$ cat src/rtl/match_game_ctrl.sv
// In-game controller for the tile-matching game: cursor moves, tile flips, timed show, compare, score.
// Optional attempt limit is compiled in when the MOVE_LIMIT_EN macro is defined.
module match_game_ctrl #(
  parameter int ROWS        = 4,
  parameter int COLS        = 4,
  parameter int DATA_W      = 8,
  parameter int RD_LAT      = 2,
  parameter int SHOW_CYCLES = 100_000_000,
  parameter int SCORE_W     = 8,
  parameter int MAX_MOVES   = 32
) (
  input  logic                              clk,
  input  logic                              reset,
  input  logic                              game_on,
  input  logic                              user_quit,
  input  logic                              btn_up,
  input  logic                              btn_down,
  input  logic                              btn_left,
  input  logic                              btn_right,
  input  logic                              btn_select,
  output logic [$clog2(ROWS*COLS)-1:0]      mem_addr,
  output logic                              mem_we,
  output logic [DATA_W-1:0]                 mem_wdata,
  input  logic [DATA_W-1:0]                 mem_rdata,
  output logic [SCORE_W-1:0]                score,
  output logic [$clog2(ROWS*COLS/2):0]      pairs,
  output logic                              game_over,
  output logic                              win,
  output logic [3:0]                        state_dbg
);

  localparam int NT = ROWS * COLS;
  localparam int NP = NT / 2;
  localparam int AW = $clog2(NT);
  localparam int PW = $clog2(NP) + 1;
  localparam int RW = $clog2(ROWS);
  localparam int CW = $clog2(COLS);
  localparam int IW = DATA_W - 2;
  localparam int LW = $clog2(RD_LAT + 1);
  localparam int SW = $clog2(SHOW_CYCLES + 1);

`ifdef MOVE_LIMIT_EN
  localparam logic LIMIT_ON = 1'b1;
`else
  localparam logic LIMIT_ON = 1'b0;
`endif

  typedef enum logic [3:0] {
    IDLE    = 4'd0,
    SELECT  = 4'd1,
    MOVE    = 4'd2,
    FLIP    = 4'd3,
    SHOW    = 4'd4,
    COMPARE = 4'd5,
    HIDE    = 4'd6,
    DONE    = 4'd7
  } state_t;

  state_t              state, state_n;
  logic [1:0]          phase, phase_n;
  logic [LW-1:0]       wait_cnt, wait_n;
  logic [SW-1:0]       show_cnt, show_n;
  logic [RW-1:0]       cur_row, cur_row_n, tgt_row, tgt_row_n;
  logic [CW-1:0]       cur_col, cur_col_n, tgt_col, tgt_col_n;
  logic [AW-1:0]       first_addr, first_addr_n, second_addr, second_addr_n;
  logic [IW-1:0]       first_id, first_id_n, second_id, second_id_n;
  logic                have_first, have_first_n;
  logic [SCORE_W-1:0]  score_n, score_inc;
  logic [PW-1:0]       pairs_n, pairs_inc;
  logic [AW-1:0]       addr_n, cur_addr, tgt_addr;
  logic                we_n;
  logic [DATA_W-1:0]   wdata_n;
  logic [4:0]          btn_now, btn_prev, btn_edge;
  logic                rd_ready, limit_hit;

  function automatic logic [AW-1:0] cell_addr(input logic [RW-1:0] r, input logic [CW-1:0] c);
    return AW'(r) * AW'(COLS) + AW'(c);
  endfunction

  assign btn_now   = {btn_select, btn_up, btn_down, btn_left, btn_right};
  assign btn_edge  = btn_now & ~btn_prev;
  assign cur_addr  = cell_addr(cur_row, cur_col);
  assign tgt_addr  = cell_addr(tgt_row, tgt_col);
  assign rd_ready  = (wait_cnt == LW'(0));
  assign score_inc = (score == {SCORE_W{1'b1}}) ? score : score + SCORE_W'(1);
  assign pairs_inc = (pairs == PW'(NP)) ? pairs : pairs + PW'(1);
  assign limit_hit = LIMIT_ON && (score_inc == SCORE_W'(MAX_MOVES));
  assign state_dbg = state;

  // Next-state and datapath decisions; memory interface values are registered below.
  always_comb begin
    state_n       = state;
    phase_n       = phase;
    wait_n        = wait_cnt;
    show_n        = show_cnt;
    cur_row_n     = cur_row;
    cur_col_n     = cur_col;
    tgt_row_n     = tgt_row;
    tgt_col_n     = tgt_col;
    first_addr_n  = first_addr;
    first_id_n    = first_id;
    second_addr_n = second_addr;
    second_id_n   = second_id;
    have_first_n  = have_first;
    score_n       = score;
    pairs_n       = pairs;
    addr_n        = mem_addr;
    we_n          = 1'b0;
    wdata_n       = mem_wdata;
    if (user_quit || !game_on) begin
      // Abandon whatever is in flight; the loader rebuilds the board.
      state_n      = IDLE;
      phase_n      = 2'd0;
      score_n      = '0;
      pairs_n      = '0;
      cur_row_n    = '0;
      cur_col_n    = '0;
      have_first_n = 1'b0;
    end else begin
      case (state)
        IDLE: begin
          score_n       = '0;
          pairs_n       = '0;
          cur_row_n     = '0;
          cur_col_n     = '0;
          first_addr_n  = '0;
          second_addr_n = '0;
          first_id_n    = '0;
          second_id_n   = '0;
          have_first_n  = 1'b0;
          phase_n       = 2'd0;
          state_n       = SELECT;
        end
        SELECT: begin
          phase_n   = 2'd0;
          tgt_row_n = cur_row;
          tgt_col_n = cur_col;
          if (btn_edge[4]) begin
            state_n = FLIP;
          end else if (btn_edge[3]) begin
            tgt_row_n = (cur_row == RW'(0)) ? RW'(ROWS - 1) : cur_row - RW'(1);
            state_n   = MOVE;
          end else if (btn_edge[2]) begin
            tgt_row_n = (cur_row == RW'(ROWS - 1)) ? RW'(0) : cur_row + RW'(1);
            state_n   = MOVE;
          end else if (btn_edge[1]) begin
            tgt_col_n = (cur_col == CW'(0)) ? CW'(COLS - 1) : cur_col - CW'(1);
            state_n   = MOVE;
          end else if (btn_edge[0]) begin
            tgt_col_n = (cur_col == CW'(COLS - 1)) ? CW'(0) : cur_col + CW'(1);
            state_n   = MOVE;
          end else begin
            state_n = SELECT;
          end
        end
        MOVE: begin
          case (phase)
            2'd0: begin
              addr_n  = cur_addr;
              wait_n  = LW'(RD_LAT);
              phase_n = 2'd1;
            end
            2'd1: begin
              if (!rd_ready) begin
                wait_n = wait_cnt - LW'(1);
              end else begin
                we_n    = 1'b1;
                wdata_n = {mem_rdata[DATA_W-1:1], 1'b0};
                phase_n = 2'd2;
              end
            end
            2'd2: begin
              cur_row_n = tgt_row;
              cur_col_n = tgt_col;
              addr_n    = tgt_addr;
              wait_n    = LW'(RD_LAT);
              phase_n   = 2'd3;
            end
            default: begin
              if (!rd_ready) begin
                wait_n = wait_cnt - LW'(1);
              end else begin
                we_n    = 1'b1;
                wdata_n = {mem_rdata[DATA_W-1:1], 1'b1};
                phase_n = 2'd0;
                state_n = SELECT;
              end
            end
          endcase
        end
        FLIP: begin
          if (phase == 2'd0) begin
            addr_n  = cur_addr;
            wait_n  = LW'(RD_LAT);
            phase_n = 2'd1;
          end else if (!rd_ready) begin
            wait_n = wait_cnt - LW'(1);
          end else begin
            phase_n = 2'd0;
            if (mem_rdata[1]) begin
              // Face-up or already matched: nothing to do.
              state_n = SELECT;
            end else begin
              we_n    = 1'b1;
              wdata_n = {mem_rdata[DATA_W-1:2], 1'b1, mem_rdata[0]};
              if (!have_first) begin
                first_addr_n = mem_addr;
                first_id_n   = mem_rdata[DATA_W-1:2];
                have_first_n = 1'b1;
                state_n      = SELECT;
              end else begin
                second_addr_n = mem_addr;
                second_id_n   = mem_rdata[DATA_W-1:2];
                show_n        = SW'(SHOW_CYCLES - 1);
                state_n       = SHOW;
              end
            end
          end
        end
        SHOW: begin
          if (show_cnt == SW'(0)) begin
            state_n = COMPARE;
          end else begin
            show_n = show_cnt - SW'(1);
          end
        end
        COMPARE: begin
          score_n      = score_inc;
          have_first_n = 1'b0;
          phase_n      = 2'd0;
          if (first_id == second_id) begin
            pairs_n = pairs_inc;
            if (pairs_inc == PW'(NP)) begin
              state_n = DONE;
            end else if (limit_hit) begin
              state_n = DONE;
            end else begin
              state_n = SELECT;
            end
          end else if (limit_hit) begin
            state_n = DONE;
          end else begin
            state_n = HIDE;
          end
        end
        HIDE: begin
          we_n = 1'b1;
          if (phase == 2'd0) begin
            addr_n  = first_addr;
            wdata_n = {first_id, 1'b0, (first_addr == cur_addr)};
            phase_n = 2'd1;
          end else begin
            addr_n  = second_addr;
            wdata_n = {second_id, 1'b0, (second_addr == cur_addr)};
            phase_n = 2'd0;
            state_n = SELECT;
          end
        end
        DONE: begin
          state_n = DONE;
        end
        default: begin
          state_n = IDLE;
        end
      endcase
    end
  end

  // State register, datapath registers and registered outputs.
  always_ff @(posedge clk or posedge reset) begin
    if (reset) begin
      state       <= IDLE;
      phase       <= 2'd0;
      wait_cnt    <= '0;
      show_cnt    <= '0;
      cur_row     <= '0;
      cur_col     <= '0;
      tgt_row     <= '0;
      tgt_col     <= '0;
      first_addr  <= '0;
      first_id    <= '0;
      second_addr <= '0;
      second_id   <= '0;
      have_first  <= 1'b0;
      btn_prev    <= 5'b00000;
      mem_addr    <= '0;
      mem_we      <= 1'b0;
      mem_wdata   <= '0;
      score       <= '0;
      pairs       <= '0;
      game_over   <= 1'b0;
      win         <= 1'b0;
    end else begin
      state       <= state_n;
      phase       <= phase_n;
      wait_cnt    <= wait_n;
      show_cnt    <= show_n;
      cur_row     <= cur_row_n;
      cur_col     <= cur_col_n;
      tgt_row     <= tgt_row_n;
      tgt_col     <= tgt_col_n;
      first_addr  <= first_addr_n;
      first_id    <= first_id_n;
      second_addr <= second_addr_n;
      second_id   <= second_id_n;
      have_first  <= have_first_n;
      btn_prev    <= btn_now;
      mem_addr    <= addr_n;
      mem_we      <= we_n;
      mem_wdata   <= wdata_n;
      score       <= score_n;
      pairs       <= pairs_n;
      game_over   <= (state_n == DONE);
      win         <= (state_n == DONE) && (pairs_n == PW'(NP));
    end
  end

endmodule
$ cat config.mk
export PLATFORM = ihp-sg13g2
export DESIGN_NAME = match_game_ctrl
export DESIGN_NICKNAME = d
export VERILOG_FILES = /design/src/rtl/match_game_ctrl.sv
export SDC_FILE = /design/constraint.sdc
export NUM_CORES = 1
export LEC_CHECK = 0
export ABC_AREA = 0
export BUFFER_PORTS_ARGS = -buffer_cell sg13g2_buf_1
export CORE_ASPECT_RATIO = 1.5
export CORE_MARGIN = 35
export CORE_UTILIZATION = 40
export DETAILED_ROUTE_END_ITERATION = 16
export HOLD_SLACK_MARGIN = 0.03
export SYNTH_ARGS = -nofsm -noshare
export SYNTH_HDL_FRONTEND = slang
export SYNTH_SLANG_ARGS = --single-unit
$ cat constraint.sdc
create_clock -name clk -period 2.5 [get_ports clk]
set_input_delay 0.125 -clock clk [delete_from_list [all_inputs] [get_ports clk]]
set_output_delay 0.125 -clock clk [all_outputs]
set_load 0.02 [all_outputs]
After elaboration in Yosys (flattened, before gate mapping)
Index checks and enable logic that the tools add are counted.
Word-level totals
  register bits: 96
  input bits: 17
  output and inout bits: 31
  logic and storage cells: 204
Operators by class
  add/sub/neg operators: 10
  equal/unequal tests: 35
  muxes and demuxes: 103
  bitwise operators: 3
  reduce and logical (&&, ||, !) cells: 32
Operator list (number)
  $mux W27: 5
  $mux W4: 21
  $mux W8: 8
  $mux W2: 28
  $pmux W27 S2: 1
  $mux W6: 8
  $pmux W4 S2: 4
  $pmux W4 S8: 1
  $pmux W8 S2: 2
  $logic_not A27 Y1: 1
  $sub A27 B1 Y27 const B: 1
  $pmux W6 S2: 2
  $pmux W8 S3: 1
  $eq A4 B3 Y1 const B: 5
  $ne A2 B2 Y1 const B: 9
  $ne A3 B3 Y1 const B: 6
  $reduce_and A7 Y1: 2
  $eq A4 B4 Y1 const B: 3
  $pmux W2 S2: 3
  $pmux W4 S3: 1
  $reduce_and A6 Y1: 2
  $reduce_bool A3 Y1: 4
  $mux W1: 11
  $reduce_and A2 Y1: 5
  31 further kinds: 49

Logic depth before layout (Yosys ltp)
Gate-level depths: netlist (run 1).
  depth in word-level cells: 11
  mapped depth: 11

Worst setup path before layout (run 1)
Ideal clock, no wire load.
  kind: reg-to-reg
  start: register state[2], in the netlist state_dbg[2]
  end: register show_cnt[5]
  library setup time: 0.127 ns
  data arrival time: 1.289 ns
  required time: 2.373 ns
  slack: 1.084 ns
  stages on the path, launching flop included: 11
  clock period less this slack: 1.416 ns
  cell sequence: dfrbpq_1 buf_16 nor2b_2 nand2_2 a221oi_1 buf_2 and2_1 buf_8 buf_16 o21ai_1 o21ai_1
On the way
  cells in the longest elaborated chain, start to end: 3
  elaborated cells on any way between the ends: 10
Ends and longest elaborated chain
  start, declared: RTL line 59  | state_t state, state_n;
  start signal, assigned: RTL line 294  | state <= state_n;
  $eq A4 B3 Y1 / $eq A4 B2 Y1 (equally long branches): RTL line 120  | case (state)
  $ne A2 B2 Y1 (no source line) / $reduce_bool A2 Y1 (equally long branches)
  $reduce_and A7 Y1 (no source line)
  end signal, assigned: RTL line 297  | show_cnt <= show_n;
  end, declared: RTL line 62  | logic [SW-1:0] show_cnt, show_n;
Parallel ways exist; a longest one is shown, timed or not.
A chain may end at the register's enable or synchronous reset.

Final worst setup path (run 1)
  start: register state[2], in the netlist state_dbg[2]
  end: register show_cnt[9]
Same word-level chain as after synthesis.

==> out/qor.yml, run 1 <==
clock_tree:
  htreeDepth: 4
  cts_setup_buffers: 0
  cts_num_sinks: 95
  cts_buffers: 17
  cts.path.max_buffers: 2
  root_buffer: "buf_8"
  cts_tree: "built"
  cts-resized-gates: 0
  clk_pin_slew_worst_paths_ps: 30
  clock_latency_ps: 300
sta:
  fin_skew_ps: 11.9
  holdWs_ps: 91.4
  slew_violations: 0
  fin_setup_tns_ps: 0
  period_needed_ps: 1870
  max_slew.worst_pin.slew_ps: 474
  rsz0062_at_grt: "false"
  fmax_mhz: 535
  drv_fanout: 1
  finalHoldViolCount: 0
  final-setup-viol-count: 0
  post-route-period-util_pct: 74.8
  max_slew_margin_pct: 81.1
route:
  ant_nets: 0
  firstDrtPassIters: 4
  vias: 4321
  wl_per_cell_um: 28.9
  drc: 0
  drtIter0Drc: 264
  wl_um: 18400
  viasPerCell: 6.79
pwr:
  power.leakage_nw: 863
  power_mw: 3.76
  p_per_area_nw_per_um2: 350
  ir_worst_vdd_uv: 3570
synthesis:
  syn_area_um2: 9760
  ys_seq_area_share_pct: 47.7
  syn_inst: 564
  synth.net_count: 581
  synth_seq_cells: 95
  synth.distinct_cells: 40
  syn_area_per_cell_um2: 17.3
  ys.warnings.count: 1
  ys_dominant_reg_cell: "dfrbpq_1"
outcome:
  status: "finished, violations left"
  violations: "fanout limit"
floorplan:
  coreArea_um2: 23600
  dieArea_um2: 51600
  die_w_um: 198
  rows: 49
  taps: 0
  start_util_pct: 41.4
  io_pins: 48
  die_h_um: 261
place:
  placed_cells: 613
  gp_congestion: 0.488
  place_area_um2: 9890
  dp_hpwl_um: 14500
  numPortBuffers: 46
final_layout:
  fill_cells: 1385
  drive_gt1_share_pct: 5.19
  fin_cells: 636
  final_cell_area_um2: 10700
  syn_to_final_growth_pct: 9.97
  antenna_cells: 0
  nets: 654
global_route:
  grt_overflow: 0
  grt_start_max_net_pins: 17
  grt_pass1_vias: 4365
  grt_pass1_wl_um: 29000
  antenna_found_initial: 0
  grt_usage_pct: 4.86
hold_path:
  hold_path_class: "input pin to async pin"
setup_path:
  cp.arrival_ps: 2050
  crit_fanout: 8
  start_kind: "flip-flop"
  critPathKind: "flip-flop to flip-flop"
  cp.required_ps: 2680
  end_kind: "flip-flop"
flow_run:
  max-cap-violations: 0
## final timing paths
check	from	end	slack (ps)	depth (start not counted)
max	state_dbg[2]	show_cnt[9]	630	9
min	reset	show_cnt[23]	90	2
max reg2reg	state_dbg[2]	show_cnt[9]	630	9
min reg2reg	show_cnt[14]	show_cnt[14]	280	1
max in group asynchronous	reset	score[5]	1600	5
min in group clk	mem_rdata[3]	first_id[1]	110	3
## critical path, stage by stage, from the launching register on
cell and delay [ps]:
dfrbpq_1 260, buf_1 230, buf_1 210, nand2b_1 130, nor3_1 130, o21ai_1 220
buf_1 170, buf_1 170, o21ai_1 120, mux2_1 100
## report_power, final
group / total [mW] / switching, mW / internal, mW
logic: 0.207 / 0.126 / 0.0803
registers: 2.15 / 0.0272 / 2.13
clock network: 1.40 / 0.440 / 0.958
## cell families after synthesis
family,count (synthesis),synth area share [%]
other,1,0.0744
buffers and inverters,57,6.19
AND/OR/NAND/NOR,203,19.1
flip-flops,95,47.7
AO/OA/AOI/OAI,129,12.8
XOR/XNOR,16,2.38
multiplexers,63,11.7
## layer usage
metal,part of all wire [%],global-route usage [%],up-vias,wire length (um)
Metal1,-,-,2192,-
Metal2,57,12.9,2003,10500
Metal3,39,7.02,124,7220
Metal4,3.9,0.142,2,711
Metal5,0.027,0,-,5
## what timing repair did
item / in CTS / in global routing
endpoints found under the setup margin: 0 / 0
hold endpoints to repair: 5 / 0
hold buffers: 5 / 0
## registers in the layout (all words and copies together), names as in the netlist
| name | flops |
|---|---|
| game_over | 1 |
| mem_wdata | 8 |
| show_cnt | 27 |
| score | 8 |
| second_addr | 4 |
| cur_col | 2 |
| have_first | 1 |
| first_id | 6 |
| tgt_col | 2 |
| mem_we | 1 |
| mem_addr | 4 |
| tgt_row | 2 |
| second_id | 6 |
| win | 1 |
| state_dbg | 3 |
| phase | 2 |
| btn_prev | 5 |
| first_addr | 4 |
| cur_row | 2 |
| pairs | 4 |
| wait_cnt | 2 |
## cell type report
| cell class | count | area (um^2) | area share, % |
|---|---|---|---|
| clock inverter | 1 | 5.44 | 0.0507 |
| timing repair buffer | 93 | 724 | 6.75 |
| tie | 1 | 7.26 | 0.0676 |
| sequential | 95 | 4650 | 43.4 |
| multi-input combinational | 411 | 4490 | 41.9 |
| inverter | 18 | 98.0 | 0.913 |
| clock buffer | 17 | 749 | 6.98 |
## cells in the final DEF (no fill, tap or decap), types with 3 or more instances in the layout
cell type and n:
a221oi_1 9, mux2_1 62, nor3_1 18, a22oi_1 3
or4_1 6, dfrbpq_1 95, nor2b_1 9, a21oi_1 41
or2_1 8, o21ai_1 69, nand3b_1 5, xor2_1 9
xnor2_1 7, nand2_2 3, inv_1 19, nand4_1 7
buf_16 16, dlygate4sd3_1 5, nand2_1 38, buf_1 86
nand2b_1 15, nor2_1 39, a21o_1 7, and2_1 21
nor4_1 5, nand3_1 11, and3_1 4
## through the flow
step | utilization, % | setup WS [ps]
3_5_place_dp | 42.0 | 649
6_report | 45.5 | 631
4_1_cts | 45.5 | 623
2_1_floorplan | - | 529
3_3_place_gp | 42.0 | 666
5_1_grt | 45.5 | 420
## cell usage after synthesis (8+ instances only)
cell type	n	area (um^2)
xor2_1	9	131
a221oi_1	9	131
buf_1	13	94.3
dfrbpq_1	95	4650
nand2b_1	15	136
o21ai_1	69	626
buf_4	11	160
and2_1	21	191
mux2_1	62	1120
a21oi_1	41	372
or2_1	8	72.6
inv_1	18	98.0
nor2_1	39	283
nand3_1	11	99.8
nand2_1	38	276
buf_2	10	90.7
nor3_1	18	163
nor2b_1	9	81.6
(Power assumes the default switching activity.)
==> run 2: changes to the inputs <==
--- a/config.mk
+++ b/config.mk
@@ -5,7 +5,7 @@
 export SDC_FILE = /design/constraint.sdc
 export NUM_CORES = 1
 export LEC_CHECK = 0
-export ABC_AREA = 0
+export ABC_AREA = 1
 export BUFFER_PORTS_ARGS = -buffer_cell sg13g2_buf_1
 export CORE_ASPECT_RATIO = 1.5
 export CORE_MARGIN = 35
==> constraint.sdc (replaced) <==
create_clock -name clk -period 1.75 [get_ports clk]
set_input_delay 0.0875 -clock clk [delete_from_list [all_inputs] [get_ports clk]]
set_output_delay 0.0875 -clock clk [all_outputs]
set_load 0.02 [all_outputs]
==> run 2 against run 1 <==
- the run still ends with fanout limit unresolved
- cell count rose by 21%
- clock power rose by 44%
- non-clock buffer count rose by 30
- utilization rose by 1.8 points
- combinational power rose by 100%
- sequential share of layout area fell by 1.0 points
- synthesized area fell by 3.2%
- via count rose by 6.5%
- critical endpoint is now show_cnt[20]
- maximum frequency rose by 22%
==> out/qor.yml, run 2 <==
route:
  wl_um: 18600  # +1.4%
  vias: 4603  # +6.5%
  firstDrtPassIters: 4  # unchanged
  drtIter0Drc: 165  # -38%
  viasPerCell: 6.00  # -12%
  metal4WireLength_um: 786  # +11%
  dr_wl_metal3_um: 7240  # +0.36%
  wl_metal2_um: 10600  # +1.5%
  drc: 0  # unchanged
  wl_per_cell_um: 24.3  # -16%
  ant_nets: 0  # unchanged
floorplan:
  rows: 49  # unchanged
  start_util_pct: 40.7  # -0.73 points
  die_h_um: 258  # -1.2%
  die_w_um: 195  # -1.1%
  taps: 0  # unchanged
  coreArea_um2: 23200  # -1.5%
  io_pins: 48  # unchanged
  dieArea_um2: 50500  # -2.2%
final_layout:
  top_regs: "show_cnt (27), mem_wdata (8), score (8)"
  layout_common_cells: "104 x buf_1, 95 x dfrbpq_1, 86 x nand2_1"
  largest_register: "show_cnt"
  final_common_cell: "buf_1"
  nets: 785  # +20%
  syn_to_final_growth_pct: 16.3
  largest_reg_flops: 27  # unchanged
  antenna_cells: 0  # unchanged
  drive_gt1_share_pct: 7.82  # +2.6 points
outcome:
  violations: "fanout limit"
  status: "finished, violations left"
sta:
  period_needed_ps: 1540  # -331 ps
  max_slew.worst_pin.slew_ps: 307  # -167 ps
  fmax_mhz: 650  # +22%
  final-setup-viol-count: 0  # unchanged
  finalHoldViolCount: 0  # unchanged
  fin_skew_ps: 11.8  # -0.0876 ps
  holdWs_ps: 154  # +62.5 ps
  slew_violations: 0  # unchanged
  post-route-period-util_pct: 87.9  # +13 points
  fin_setup_tns_ps: 0  # unchanged
  max_slew_margin_pct: 87.8  # +6.7 points
  rsz0062_at_grt: "false"
  drv_fanout: 1  # unchanged
pwr:
  ir_worst_vdd_uv: 9980  # +180%
  power.leakage_nw: 822  # -4.8%
  p_per_area_nw_per_um2: 508  # +45%
global_route:
  antenna_found_initial: 0  # unchanged
  grt_pass1_vias: 4430  # +1.5%
  grt_overflow: 0  # unchanged
  grt_pass1_wl_um: 29400  # +1.5%
  grt_usage_pct: 5.04  # +0.17 points
  grt_start_max_net_pins: 17  # unchanged
synthesis:
  ys_top_cells_by_count: "95 x dfrbpq_1, 86 x nand2_1, 83 x o21ai_1"
  yosysMostFrequentCell: "dfrbpq_1"
  synth.area.top_cells: "dfrbpq_1 49%, o21ai_1 8.0%, nand2_1 6.6%, nor2_1 5.5%, inv_1 4.7%"
  ys.warnings.count: 1  # unchanged
  syn_area_um2: 9440  # -3.2%
  syn_inst: 652  # +16%
  syn_area_per_cell_um2: 14.5  # -16%
  ys_dominant_reg_cell: "dfrbpq_1"
  yosys.area.top_type: "dfrbpq_1"
  synth_seq_cells: 95  # unchanged
  ys_seq_area_share_pct: 49.3  # +1.6 points
  synth.distinct_cells: 30  # -25%
  synth.net_count: 669  # +15%
  yosysTopAreaCellShare_pct: 49.3  # +1.6 points
clock_tree:
  cts_num_sinks: 95  # unchanged
  root_buffer: "buf_8"
  cts.path.max_buffers: 2  # unchanged
  htreeDepth: 4  # unchanged
  clock_latency_ps: 300  # about the same
  cts_buffers: 17  # unchanged
  cts_tree: "built"
  clk_pin_slew_worst_paths_ps: 30  # about the same
setup_path:
  r2r.worst_path.cells: 13  # +4
  reg2reg_from: "state_dbg[1]"
  cp.required_ps: 1910  # -770 ps
  crit_fanout: 8  # unchanged
  cp.arrival_ps: 1700  # -350 ps
  start_kind: "flip-flop"
  r2r-end: "show_cnt[20]"
  end_kind: "flip-flop"
  r2r_setup_slack_ps: 210  # -420 ps
  critPathKind: "flip-flop to flip-flop"
flow_run:
  max-cap-violations: 0  # unchanged
place:
  numPortBuffers: 46  # unchanged
  gp_congestion: 0.507  # +3.8%
  dp_hpwl_um: 14800  # +1.7%
hold_path:
  worstHoldEndpoint: "have_first"
  hold_start: "mem_rdata[1]"
  hold_depth: 4
  hold_path_class: "input pin to flip-flop"
==> run 2: cell count changes after synthesis, sizes merged, moves of 6 or more <==
cell,delta
nand2,+72
inv,+65
mux2,-60
nand3,+36
nor2,+32
and2,-16
o21ai,+14
buf,-13
or2,-9
xnor2,+9
or4,-7
xor2,-6
==> run 2: cell type report <==
class / instances / area [um^2]
flip-flops and latches: 95 / 4650
clock buffers: 17 / 749
tie cells: 1 / 7.26
fillers: 1372 / 12200
multi-input cells: 447 / 4060
repair buffers: 123 / 1050
inverters: 83 / 457
clock inverters: 1 / 5.44
==> run 2: critical path, stage by stage, from the launching register on <==
cell      delay, ps
dfrbpq_1        260
inv_2            80
nor3_1          190
buf_1           200
nand2b_1         80
inv_1            50
a21oi_1          40
nand3_1          70
inv_1            50
nand2_2          50
buf_2           150
buf_1           120
nand2_2          50
o21ai_1          40
==> run 2: kinds of logic (layout without fill, tap and decap cells) <==
family | Yosys count | after routing | synth area share, %
and+or+nand+nor | 291 | 291 | 25.9
AOI/OAI and AO/OA | 134 | 134 | 13.4
buffers and inverters | 109 | 224 | 7.78
DFF | 95 | 95 | 49.3
xor gates and xnor gates | 19 | 19 | 2.92
muxes | 3 | 3 | 0.577
other | 1 | 1 | 0.0769
==> run 2: where the power goes <==
group / total (mW) / switching [mW] / internal (mW)
clock: 2.01 / 0.645 / 1.37
combinational: 0.422 / 0.265 / 0.157
sequential: 3.14 / 0.0522 / 3.09
total: 5.58 / 0.962 / 4.62
==> run 2: metrics by stage <==
| stage | utilization, % | instance area, um^2 | power, mW | worst slack [ps] | std cells |
|---|---|---|---|---|---|
| finish | 47.3 | 11000 | 5.58 | 212 | 767 |
| global placement | 43.1 | 10000 | 3.56 | 206 | 735 |
| floorplan | - | 9440 | 3.42 | 290 | 652 |
| CTS | 47.2 | 11000 | 5.62 | 137 | 765 |
| detailed placement | 43.1 | 10000 | 3.58 | 132 | 735 |
| global route | 47.3 | 11000 | 5.77 | 27.3 | 767 |
==> run 2: layer usage <==
metal | track usage (%) | share of wire (%) | up-vias
Metal4 | 0.104 | 4.2 | 0
Metal1 | - | - | 2430
Metal3 | 6.88 | 39 | 103
Metal2 | 14.0 | 57 | 2070
Metal5 | 0 | 0 | -
==> run 2: how the worst max path moves through the flow <==
| stage | startpoint | to | slack [ps] | depth (start not counted) |
|---|---|---|---|---|
| 4_1_cts | state_dbg[2] | score[2] | 140 | 9 |
| 3_3_place_gp | state_dbg[2] | score[2] | 210 | 9 |
| 6_report | state_dbg[1] | show_cnt[20] | 210 | 13 |
| 3_5_place_dp | state_dbg[2] | score[4] | 130 | 8 |
| 2_1_floorplan | state_dbg[1] | show_cnt[11] | 290 | 11 |
| 5_1_grt | show_cnt[0] | show_cnt[20] | 30 | 11 |
==> run 2: repair_timing <==
| action | in CTS | in global routing |
|---|---|---|
| resized for setup | 0 | 2 |
| endpoints found under the setup margin | 0 | 9 |
| hold buffers | 12 | 0 |
| setup buffers | 0 | 2 |
| endpoints found under the hold margin | 20 | 0 |
==> run 3: changes to the inputs <==
--- a/config.mk
+++ b/config.mk
@@ -5,7 +5,6 @@
 export SDC_FILE = /design/constraint.sdc
 export NUM_CORES = 1
 export LEC_CHECK = 0
-export ABC_AREA = 1
 export BUFFER_PORTS_ARGS = -buffer_cell sg13g2_buf_1
 export CORE_ASPECT_RATIO = 1.5
 export CORE_MARGIN = 35
==> run 3 against run 2 <==
- the run still ends with fanout limit unresolved
- register-to-register slack worse by 70 ps
- worst hold slack worse by 76 ps
- utilization down 1.0 points
- worst setup slack worse by 71 ps
- clock skew down 1.2 ps
- first-iteration DRC count up 48%
- combinational power down 29%
- via count down 5.3%
- non-clock buffer count down 10
- sequential cell count unchanged
- sequential share of layout area up 0.27 points
- sequential power down 2%
- largest cell class unchanged
- largest power group unchanged
==> out/qor.yml, run 3 (synthesis gave the netlist of run 1 again) <==
outcome:
  status: "finished, violations left"
  violations: "fanout limit"
route:
  dr_wl_metal3_um: 7410  # +2.3%
  vias: 4357  # -5.3%
  ant_nets: 0  # unchanged
  wl_um: 18300  # -1.6%
  firstDrtPassIters: 5  # +1
  viasPerCell: 6.64  # +11%
  drc: 0  # unchanged
  wl_per_cell_um: 28.0  # +15%
  drtIter0Drc: 244  # +48%
  wl_metal2_um: 10300  # -3.1%
  metal4WireLength_um: 652  # -17%
global_route:
  grt_pass1_vias: 4382  # -1.1%
  grt_usage_pct: 4.83  # -0.20 points
  grt_start_max_net_pins: 17  # unchanged
  grt_pass1_wl_um: 29100  # -0.93%
  antenna_found_initial: 0  # unchanged
  grt_overflow: 0  # unchanged
place:
  numPortBuffers: 46  # unchanged
  place_area_um2: 10000  # +0.20%
  dp_hpwl_um: 14500  # -1.8%
  gp_congestion: 0.494  # -2.5%
  pre_cts_slack_ps: 171  # +38.9 ps
final_layout:
  syn_to_final_growth_pct: 11.8
  final_common_cell: "buf_1"
  fill_cells: 1385  # +0.95%
  multi_input_area_um2: 4490  # +11%
  largest_reg_flops: 27  # unchanged
  antenna_cells: 0  # unchanged
  drive_gt1_share_pct: 5.64  # -2.2 points
  final_cell_area_um2: 10900  # -0.64%
  nets: 674  # -14%
  finish.utilization_pct: 46.3  # -1.0 points
  top_regs: "show_cnt (27), mem_wdata (8), score (8)"
  largest_register: "show_cnt"
  layout_common_cells: "102 x buf_1, 95 x dfrbpq_1, 69 x o21ai_1"
  seq_area_um2: 4650  # unchanged
pwr:
  power_mw: 5.37  # -3.8%
  ir_worst_vdd_uv: 8010  # -20%
  power.leakage_nw: 850  # +3.4%
  p_per_area_nw_per_um2: 492  # -3.2%
sta:
  fin_setup_tns_ps: 0  # unchanged
  slew_violations: 0  # unchanged
  post-route-period-util_pct: 91.9  # +4.1 points
  fmax_mhz: 622  # -4.4%
  drv_fanout: 1  # unchanged
  setup_slack_ps: 141  # -71.2 ps
  final-setup-viol-count: 0  # unchanged
  finalHoldViolCount: 0  # unchanged
  max_slew_margin_pct: 82.7  # -5.0 points
  fin_skew_ps: 10.6  # -1.24 ps
  rsz0062_at_grt: "false"
  period_needed_ps: 1610  # +71.2 ps
  max_slew.worst_pin.slew_ps: 434  # +126 ps
clock_tree:
  cts_num_sinks: 95  # unchanged
  cts_buffers: 17  # unchanged
  root_buffer: "buf_8"
  clk_pin_slew_worst_paths_ps: 30  # about the same
  cts.path.max_buffers: 2  # unchanged
  clock_latency_ps: 300  # about the same
  cts_tree: "built"
  htreeDepth: 4  # unchanged
setup_path:
  cp.required_ps: 1920  # about the same
  cp.arrival_ps: 1780  # +80 ps
  start_kind: "flip-flop"
  end_kind: "flip-flop"
  crit_fanout: 8  # unchanged
  critPathKind: "flip-flop to flip-flop"
flow_run:
  max-cap-violations: 0  # unchanged
floorplan:
  coreArea_um2: 23600  # +1.5%
  io_pins: 48  # unchanged
  rows: 49  # unchanged
  die_w_um: 198  # +1.1%
  dieArea_um2: 51600  # +2.3%
  taps: 0  # unchanged
  start_util_pct: 41.4  # +0.73 points
  die_h_um: 261  # +1.2%
hold_path:
  hold_path_class: "input pin to flip-flop"
==> run 3: per-stage QoR <==
stage	hold slack (ps)	cells
floorplan	120	564
global placement	189	628
detailed placement	184	628
CTS	71.1	652
global route	58.2	656
finish	77.5	656
==> run 3: path summary, 6_finish.rpt <==
check	startpoint	end	slack, ps	cells past startpoint
worst max register to register	state_dbg[2]	win	140	7
max in group asynchronous	reset	second_id[5]	830	5
min in group asynchronous	reset	btn_prev[1]	400	3
worst min register to register	show_cnt[10]	show_cnt[10]	300	2
worst max-delay path	state_dbg[2]	win	140	7
worst min-delay path	mem_rdata[3]	first_id[1]	80	3
==> run 3: power by group <==
group	total, mW	switching (mW)	internal [mW]
Clock	1.99	0.623	1.37
Sequential	3.07	0.0378	3.04
Combinational	0.300	0.181	0.118
==> run 3: final cells by class <==
type                    instances  area share, %
clock inverters                 1         0.0499
multi-input cells             411           41.2
clock buffers                  17           6.87
repair buffers                113           8.28
tie cells                       1         0.0665
flip-flops and latches         95           42.7
inverters                      18          0.915
==> run 3: repair_timing <==
action,in CTS,in global routing
endpoints found under the setup margin,0,1
gates resized for setup,0,0
endpoints found under the hold margin,7,0
setup buffers,0,4
hold buffers,6,0
==> run 3: per-layer routing <==
| metal | up-vias | part of all wire (%) | GRT usage [%] |
|---|---|---|---|
| Metal1 | 2231 | - | - |
| Metal3 | 114 | 40 | 6.85 |
| Metal5 | - | 0 | 0 |
| Metal4 | 0 | 3.6 | 0.100 |
| Metal2 | 2012 | 56 | 13.0 |
==> run 3: worst max-delay path, stage by stage, from the launching register on <==
cell	delay [ps]
dfrbpq_1	260
buf_1	210
buf_1	190
inv_1	120
nor2_1	130
a221oi_1	140
a221oi_1	250
and4_1	200
